===== src/rtl/hex_display_scan_ctrl.sv =====
// Scan controller for an 8-digit multiplexed 7-segment display: slot timing,
// dead time, brightness PWM, digit masking, leading-zero blanking, tear-free loads.
module hex_display_scan_ctrl #(
  parameter int SLOT_CYCLES = 8,
  parameter int DEAD_CYCLES = 1
) (
  input  logic        clock,
  input  logic        reset,
  input  logic [31:0] value_in,
  input  logic        load_valid,
  output logic        load_ready,
  input  logic [7:0]  enable_mask,
  input  logic        lzb_en,
  input  logic [2:0]  brightness,
  output logic [7:0]  anodes,
  output logic [3:0]  digit_value,
  output logic [2:0]  digit_idx,
  output logic        frame_start
);

  localparam int SW      = (SLOT_CYCLES > 1) ? $clog2(SLOT_CYCLES) : 1;
  localparam int ON_SPAN = SLOT_CYCLES - DEAD_CYCLES;

  logic [SW-1:0] slot_cnt;
  logic [2:0]    dig;
  logic [31:0]   display_reg;
  logic [31:0]   shadow;
  logic          pending;

  logic          wrap_slot;
  logic          wrap_frame;
  logic [7:0]    lz;
  logic [31:0]   on_len;
  logic [31:0]   s32;
  logic          blank;
  logic          lit;

  // lz[k]: every nibble from digit 7 down to digit k is zero
  genvar k;
  generate
    for (k = 0; k < 8; k++) begin : g_lz
      if (k == 7) begin : g_top
        assign lz[k] = (display_reg[4*k+3:4*k] == 4'd0);
      end else begin : g_chain
        assign lz[k] = lz[k+1] & (display_reg[4*k+3:4*k] == 4'd0);
      end
    end
  endgenerate

  assign wrap_slot  = (slot_cnt == SW'(SLOT_CYCLES - 1));
  assign wrap_frame = wrap_slot && (dig == 3'd7);
  assign s32        = 32'(slot_cnt);
  assign on_len     = (32'(ON_SPAN) * (32'(brightness) + 32'd1)) >> 3;
  assign blank      = !enable_mask[dig] || (lzb_en && lz[dig] && (dig != 3'd0));
  assign lit        = !blank && (s32 >= 32'(DEAD_CYCLES)) &&
                      (s32 < 32'(DEAD_CYCLES) + on_len);
  assign load_ready = !pending;

  always_ff @(posedge clock or negedge reset) begin
    if (!reset) begin
      slot_cnt    <= '0;
      dig         <= 3'd0;
      display_reg <= 32'd0;
      shadow      <= 32'd0;
      pending     <= 1'b0;
      anodes      <= 8'hFF;
      digit_value <= 4'd0;
      digit_idx   <= 3'd0;
      frame_start <= 1'b0;
    end else begin
      slot_cnt <= wrap_slot ? '0 : slot_cnt + SW'(1);
      if (wrap_slot) dig <= dig + 3'd1;

      // Commit and accept are exclusive: accept needs !pending, commit needs pending
      if (wrap_frame && pending) begin
        display_reg <= shadow;
        pending     <= 1'b0;
      end else if (load_valid && !pending) begin
        shadow  <= value_in;
        pending <= 1'b1;
      end

      digit_idx   <= dig;
      digit_value <= display_reg[{dig, 2'b00} +: 4];
      frame_start <= (dig == 3'd0) && (slot_cnt == '0);
      anodes      <= lit ? ~(8'd1 << dig) : 8'hFF;
    end
  end

endmodule


===== config.mk =====
export PLATFORM = ihp-sg13g2
export DESIGN_NAME = hex_display_scan_ctrl
export DESIGN_NICKNAME = d
export VERILOG_FILES = /design/src/rtl/hex_display_scan_ctrl.sv
export SDC_FILE = /design/constraint.sdc
export NUM_CORES = 1
export LEC_CHECK = 0
export BUFFER_PORTS_ARGS = -buffer_cell sg13g2_buf_4
export CORE_MARGIN = 25
export CORE_UTILIZATION = 37
export DETAILED_ROUTE_END_ITERATION = 8
export PLACE_DENSITY = 0.67
export SYNTH_ARGS = -nofsm -noshare
export SYNTH_HDL_FRONTEND = slang
export SYNTH_SLANG_ARGS = --single-unit

===== constraint.sdc =====
create_clock -name clock -period 1 [get_ports clock]
set_input_delay 0.1 -clock clock [delete_from_list [all_inputs] [get_ports clock]]
set_output_delay 0.1 -clock clock [all_outputs]
set_load 0.005 [all_outputs]

# Yosys cells after proc, flatten, opt, wreduce, memory -nomap -nowiden
# Index checks and enable logic that the tools add are counted.
totals:
  register_bits: 87
  latchBits: 0
  ram_bits: 0
  rom_bits: 0
  inputBits: 47
  out_inout_bits: 17
  word_cells: 63
  mem_count: 0
op_classes:
  add_sub_neg: 4
  n_mul: 1
  n_div: 0
  magnitude_cmp: 3
  n_eq_ne: 2
  n_shift: 2
  mux: 8
  bitwise_logic: 9
  n_reduce_logical: 25
op_table:
  columns: ["op", "count"]
  rows:
  - ["logical NOT 4 bit", 8]
  - ["variable part select 32 x 6 -> 4 bit", 1]
  - ["logical AND 1 bit", 8]
  - ["2-to-1 mux 8 bit", 1]
  - ["NOT 8 bit", 1]
  - ["left shift 1 x 3 -> 8 bit, first input constant", 1]
  - ["bitwise AND 1 bit", 7]
  - ["multiplier 3 x 4 -> 7 bit, first input constant", 1]
  - ["adder 3 x 1 -> 3 bit, second input constant", 2]
  - ["binary-select mux 1 bit (select 3 bit)", 2]
  - ["equality test 3 bit, second input constant", 2]
  - ["logical NOT 3 bit", 2]
  - ["adder 1 x 4 -> 5 bit, first input constant", 1]
  - ["less-than comparator 3 x 5 -> 1 bit", 1]
  - ["adder 3 x 1 -> 4 bit, second input constant", 1]
  - ["less-than comparator 3 x 4 -> 1 bit, second input constant", 1]
  - ["2-to-1 mux 1 bit", 4]
  - ["greater-or-equal comparator 3 x 1 -> 1 bit, second input constant", 1]
  - ["logical NOT 1 bit", 3]
  - ["2-to-1 mux 3 bit", 1]
  - ["nonzero test 3 bit", 1]
  - ["AND reduction 2 bit", 1]
  - ["nonzero test 2 bit", 1]
  - ["logical OR 1 bit", 1]
  - ["NOT 1 bit", 1]

# Logic depth before layout (Yosys ltp)
# Gate-level depths: netlist (run 1).
depth:
  ltp_word: 17
  mapped_depth: 7
  mapped_depth_nobuf: 5

# Worst setup path after synthesis (run 1)
# OpenSTA, ideal clock, no wires.
synth_timing:
  path_kind: "reg2reg"
  start: "register dig[1]"
  end: "register display_reg[15]"
  setup_time_ns: 0.122
  t_arrival_ns: 0.905
  required_ns: 0.878
  slack_ns: -0.026
  stages_incl_launch_ff: 8
  n_path_buf: 3
  period_less_slack_ns: 1.026
  cell_sequence: "dfrbpq_1 buf_16 nand2_2 nor2_2 and3_1 buf_8 buf_16 mux2_1"
synth_via:
  elab_chain_cells: 3
synth_rtl:
  columns: ["item", "line", "source"]
  rows:
  - ["start: declaration", "25", "logic [2:0] dig;"]
  - ["start signal: assignment", "72", "if (wrap_slot) dig <= dig + 3'd1;"]
  - ["equality test 3 bit", "51", "assign wrap_frame = wrap_slot && (dig == 3'd7);"]
  - ["logical AND 1 bit", "51", null]
  - ["logical AND 1 bit", "75", "if (wrap_frame && pending) begin"]
  - ["end signal: assignment", "76", "display_reg <= shadow;"]
  - ["end: declaration", "26", "logic [31:0] display_reg;"]
# No other way between the ends.
# A chain may end at the register's enable or synchronous reset.

# Worst setup path in the final report (run 1)
layout_timing:
  start: "register slot_cnt[0]"
  end: "register display_reg[27]"
layout_via:
  elab_chain_cells: 3
layout_rtl:
  columns: ["item", "line", "source"]
  rows:
  - ["start: declaration", "24", "logic [SW-1:0] slot_cnt;"]
  - ["start signal: assignment", "71", "slot_cnt <= wrap_slot ? '0 : slot_cnt + SW'(1);"]
  - ["equality test 3 bit", "50", "assign wrap_slot = (slot_cnt == SW'(SLOT_CYCLES - 1));"]
  - ["logical AND 1 bit", "51", null]
  - ["logical AND 1 bit", "75", null]
# No other way between the ends.

==> impl_metrics.toml, run 1 <==
[timing]
drv_fanout = 1
holdWs_ps = 192
fmax_mhz = 920
finalSetupTns_ps = -1710
period_share_pct = 109
finalMaxSlewViolations = 0
fin_skew_ps = 7.92
finalWorstPathRequiredPeriod_ps = 1090
final_hold_viol_count = 0
worst_pin_slew_ps = 194
setup_violations = 31
rsz0062_at_grt = "true"
worst_slack_ps = -86.4
slew_headroom_pct = 92.3

[synth]
synthXorXnorAreaFrac_pct = 1.07
synth_cells = 243
syn_area_um2 = 6770
synth_area_per_cell_um2 = 27.9
synth_area_leaders = "dfrbpq_1, mux2_1, mux4_1"
synth_comb_area_leader = "multiplexers"
ys_seq_area_share_pct = 62.9
synthMuxAreaShare_pct = 23.8
synth-compound-area-share_pct = 1.37
yosys_warnings = 1
synth_cell_types = 28
ys_ff_latch = 87
yosysTopAreaCell = "dfrbpq_1"
synthSimpleGateAreaFrac_pct = 5.98
yosys.area.top_type_share_pct = 62.9
syn_nets = 290

[detailed_routing]
drcViolationCount = 0
drt_wl_total_mm = 11.4
firstDrtPassIters = 4
metal4_length_um = 62
metal2_length_mm = 5.97
wl_metal3_mm = 5.38
drt_iter0_drc = 74
avgViaCountPerCell = 5.50
vias = 2374
antenna_left = 0
post_drt_wl_per_cell_um = 26.4

[critical_path]
critPathLaunch = "slot_cnt[0]"
cp.arrival_ps = 1300
rr_endpoint = "display_reg[27]"
crit_end = "display_reg[27]"
worstSetupPathType = "reg -> reg"
reg2reg_slack_ps = -90
rr_worst_depth = 6
start_kind = "register"
cp_data_required_time_ps = 1210
crit_path_end_kind = "register"
crit_path_max_fanout = 6
r2r_start = "slot_cnt[0]"

[place]
port-buffer-count = 63
post-dp-hpwl_mm = 9.09
place_congestion = 0.520

[global_route]
track_usage_pct = 4.62
grt_max_degree = 17
grt_pass1_wl_mm = 17.3
grt_overflow_total = 0
grt_pass1_vias = 2615
antenna_found_initial = 0

[job]
max_cap_violations = 0

[clock_network]
htree_levels = 4
cts_buffers = 17
clk_pin_slew_ps = 30
cts_tree = "built"
clock_path_buffers = 2
clock_latency_ps = 340
clock-sinks = 87
root_buffer = "buf_4"

[floorplan]
taps = 0
core_area_um2 = 17800
die_h_um = 185
die_x_um = 185
row_count = 35
io-pin-count = 64
die_area_um2 = 34300
start_util_pct = 38.1

[layout]
drive_gt1_share_pct = 28.9
area_delta_synth_final_pct = 37.0
post-route-util_pct = 52.2
antenna_cells = 0
finalNetCount = 466

[pwr]
p_leak_uw = 0.615
p_total_uw = 7220
powerDensity_nw_per_um2 = 779
peakVddDrop_v = 0.00520

[outcome]
status = "finished, violations left"
violations = "max-fanout violations, negative setup slack"

[hold_path]
min_delay_path_depth = 6
hold_start = "lzb_en"
min_path_type = "in -> reg"
[cells in the mapped netlist, drive strengths merged]
library cell,number
and3,1
a221oi,2
nor3,4
xnor2,3
and2,4
nor2,6
nor2b,1
nand3b,2
nand3,1
nor4,9
or3,1
dfrbpq,87
a21oi,2
and4,1
buf,11
nand2,6
inv,12
mux2,68
o21ai,5
or2,4
xor2,2
nand2b,1
mux4,10
[per-layer routing]
layer	share of wire (%)	vias up	track usage, %
Metal5	0	-	0
Metal3	47	19	7.89
Metal4	0.54	0	0
Metal2	52	1034	10.9
Metal1	-	1321	-
[critical path: stages (launching register included)]
cell      delay (ps)
dfrbpq_2         210
nand3_1          110
nor2_2            80
and3_2           210
buf_1            120
buf_8             80
mux2_1           150
[power by group]
group | internal, uW | switching (uW)
logic | 210 | 90.1
clock network | 1300 | 865
registers | 4730 | 23.3
total | 6240 | 978
[timing repair]
item                                    CTS  global route
endpoints found under the setup margin   39            43
setup buffers                             4             6
hold endpoints to repair                 36             0
pin swaps                                 9             6
resized for setup                         8            16
hold buffers                             34             0
[cell type report]
cell class	instances	area (um2)
fillers	921	8510
flip-flops and latches	87	4270
multi-input cells	133	2230
repair buffers	168	2220
clock buffers	23	435
inverters	12	67.1
clock inverters	9	49.0
[cell usage in the layout, fill, tap and decap left out, drive strengths merged]
| cell type | instances |
|---|---|
| xor2 | 2 |
| nand3 | 1 |
| xnor2 | 3 |
| and2 | 4 |
| or2 | 4 |
| mux2 | 68 |
| nand2 | 6 |
| nor2 | 6 |
| nor3 | 4 |
| and3 | 1 |
| mux4 | 10 |
| nand3b | 2 |
| dlygate4sd3 | 34 |
| and4 | 1 |
| buf | 157 |
| a221oi | 2 |
| dfrbpq | 87 |
| a21oi | 2 |
| o21ai | 5 |
| or3 | 1 |
| nor2b | 1 |
| inv | 21 |
| nor4 | 9 |
| nand2b | 1 |
[how the worst min path moves through the flow]
stage	endpoint	slack [ps]
after floorplan	anodes[0]	200
after global placement	slot_cnt[1]	280
after detailed placement	slot_cnt[1]	280
after CTS	anodes[2]	170
after global routing	anodes[2]	190
final	anodes[2]	190
[kinds of logic after synthesis]
logic type | Yosys count
flops | 87
mux | 78
simple gates | 41
buf+inv | 23
compound gates | 9
xor+xnor | 5
[metrics by stage]
step | setup slack [ps] | area (um2) | cells
2_1_floorplan | 4.04 | 6780 | 243
3_3_place_gp | -168 | 7990 | 357
3_5_place_dp | -162 | 7990 | 357
4_1_cts | -59.6 | 9110 | 427
5_1_grt | -148 | 9270 | 432
6_report | -86.4 | 9270 | 432
Power figures use the tool's default switching activity.
==> run 2, diff against run 1 <==
==> constraint.sdc (replaced) <==
create_clock -name clock -period 1 [get_ports clock]
set_input_delay 0.2 -clock clock [delete_from_list [all_inputs] [get_ports clock]]
set_output_delay 0.2 -clock clock [all_outputs]
set_load 0.005 [all_outputs]
==> run 2 against run 1 <==
  * The flow still finishes with violations (max-fanout violations, negative setup slack)
  * Power fell by 2.1%
  * Die area did not move
  * Global-route usage rose by 0.058 points
  * Critical path depth rose by 1
  * First-iteration DRC count fell by 20%
  * Critical path type unchanged
==> impl_metrics.toml, run 2 (synthesized netlist as in run 1, its figures left out) <==
[outcome]
status = "finished, violations left"
violations = "max-fanout violations, negative setup slack"

[pwr]
p_int_uw = 6110
switching_share_pct = 13.5
clockPowerShare_pct = 29.5
peakVddDrop_v = 0.00563
combinationalPowerShare_pct = 3.2
powerDensity_nw_per_um2 = 799
p_sw_uw = 956
seq_power_share_pct = 67.3
p_leak_uw = 0.631

[timing]
slew_headroom_pct = 91.1
drv_fanout = 1
finalMaxSlewViolations = 0
setup_violations = 40
fmax_mhz = 911
worst_pin_slew_ps = 223
rsz0062_at_grt = "true"
worst_slack_ps = -98.2
fin_skew_ps = 10.8
period_share_pct = 110
finalWorstPathRequiredPeriod_ps = 1100
final_hold_viol_count = 0

[detailed_routing]
drcViolationCount = 0
vias = 2276
drt_wl_total_mm = 11.4
drt_iter0_drc = 59
post_drt_wl_per_cell_um = 29.0
firstDrtPassIters = 4
antenna_left = 0
avgViaCountPerCell = 5.78

[clock_network]
clk_pin_slew_ps = 30
clock-sinks = 87
cts_tree = "built"
root_buffer = "buf_4"
clock_latency_ps = 340
cts_hold_buffers = 0
clock_path_buffers = 2
htree_levels = 4
cts_buffers = 17

[place]
dpl-instance-area_um2 = 8120
place_ws_ps = -127
post-dp-hpwl_mm = 9.01
place_congestion = 0.515
port-buffer-count = 63

[global_route]
grt_max_degree = 17
antenna_found_initial = 0
track_usage_pct = 4.67
grt_overflow_total = 0
grt_pass1_wl_mm = 17.6
grt_pass1_vias = 2565

[job]
max_cap_violations = 0

[floorplan]
die_h_um = 185
io-pin-count = 64
start_util_pct = 38.1
die_area_um2 = 34300
die_x_um = 185
taps = 0
row_count = 35
core_area_um2 = 17800

[layout]
nFillCells = 969
finalNetCount = 434
drive_gt1_share_pct = 30.7
regArea_um2 = 4270
antenna_cells = 0
layout_common_cells = "dfrbpq_1, mux2_1, buf_4"
finalInstanceArea_um2 = 8840
multi_input_area_um2 = 2220
area_delta_synth_final_pct = 30.6
final_common_cell = "dfrbpq_1"

[hold_path]
hold_start = "value_in[22]"
min_path_type = "in -> reg"

[critical_path]
r2r_start = "slot_cnt[2]"
start_kind = "register"
cp.arrival_ps = 1310
critPathLaunch = "slot_cnt[2]"
cp_data_required_time_ps = 1220
worstSetupPathType = "reg -> reg"
crit_path_max_fanout = 5
crit_path_end_kind = "register"
==> run 2: cell types whose count changed in the layout (fill, tap and decap cells not counted), moves of 3 or more <==
cell,previous run,this run
buf_1,47,44
buf_16,1,5
buf_2,16,12
buf_4,69,65
buf_8,24,27
dlygate4sd3_1,34,0
==> run 2: routing by layer <==
metal | wire [um] | GRT usage [%] | up-vias
Metal2 | 6080 | 11.2 | 1002
Metal4 | 52 | 0 | 2
Metal3 | 5280 | 7.87 | 12
Metal1 | - | - | 1260
Metal5 | 6 | 0 | -
==> run 2: worst paths after layout <==
path	to	slack (ps)	cells after the start
max reg2reg	anodes[4]	-100	7
min	shadow[22]	50	2
max in group asynchronous	shadow[21]	600	3
min reg2reg	display_reg[28]	320	1
min in group asynchronous	display_reg[14]	110	1
max	anodes[4]	-100	7
==> run 2: critical path: stages (launching register included) <==
cell,delay (ps)
dfrbpq_2,200
nand2b_1,90
and2_1,70
a221oi_1,230
buf_1,130
nand3b_1,120
buf_1,100
nor2_1,50
==> run 2: timing repair <==
item	in CTS	in global routing
gates cloned	0	0
setup endpoints to repair	39	44
setup buffers	4	3
resized for setup	11	7
pin swaps	9	7
==> run 2: area by class of cell <==
cell class | count | share of cell area (%)
clock inverters | 9 | 0.554
flip-flops and latches | 87 | 48.3
inverters | 12 | 0.739
clock buffers | 17 | 4.43
repair buffers | 136 | 20.8
multi-input cells | 133 | 25.2
==> run 2: power groups by stage <==
stage / clock, uW / combinational (uW) / sequential, uW
2_1_floorplan: 0 / 45.7 / 4800
3_3_place_gp: 0 / 218 / 4800
3_5_place_dp: 0 / 222 / 4810
4_1_cts: 2140 / 225 / 4760
5_1_grt: 2260 / 242 / 4760
6_report: 2090 / 224 / 4760
==> run 2: through the flow <==
step / utilization [%] / hold slack [ps] / instances / power (uW) / TNS (ps)
global route: 49.7 / 17.0 / 394 / 7260 / -4260
CTS: 49.3 / 37.4 / 391 / 7120 / -1530
finish: 49.7 / 52.9 / 394 / 7070 / -2050
global placement: 45.7 / 307 / 361 / 5020 / -1710
floorplan: - / 209 / 243 / 4840 / 0
detailed placement: 45.7 / 312 / 361 / 5030 / -1390
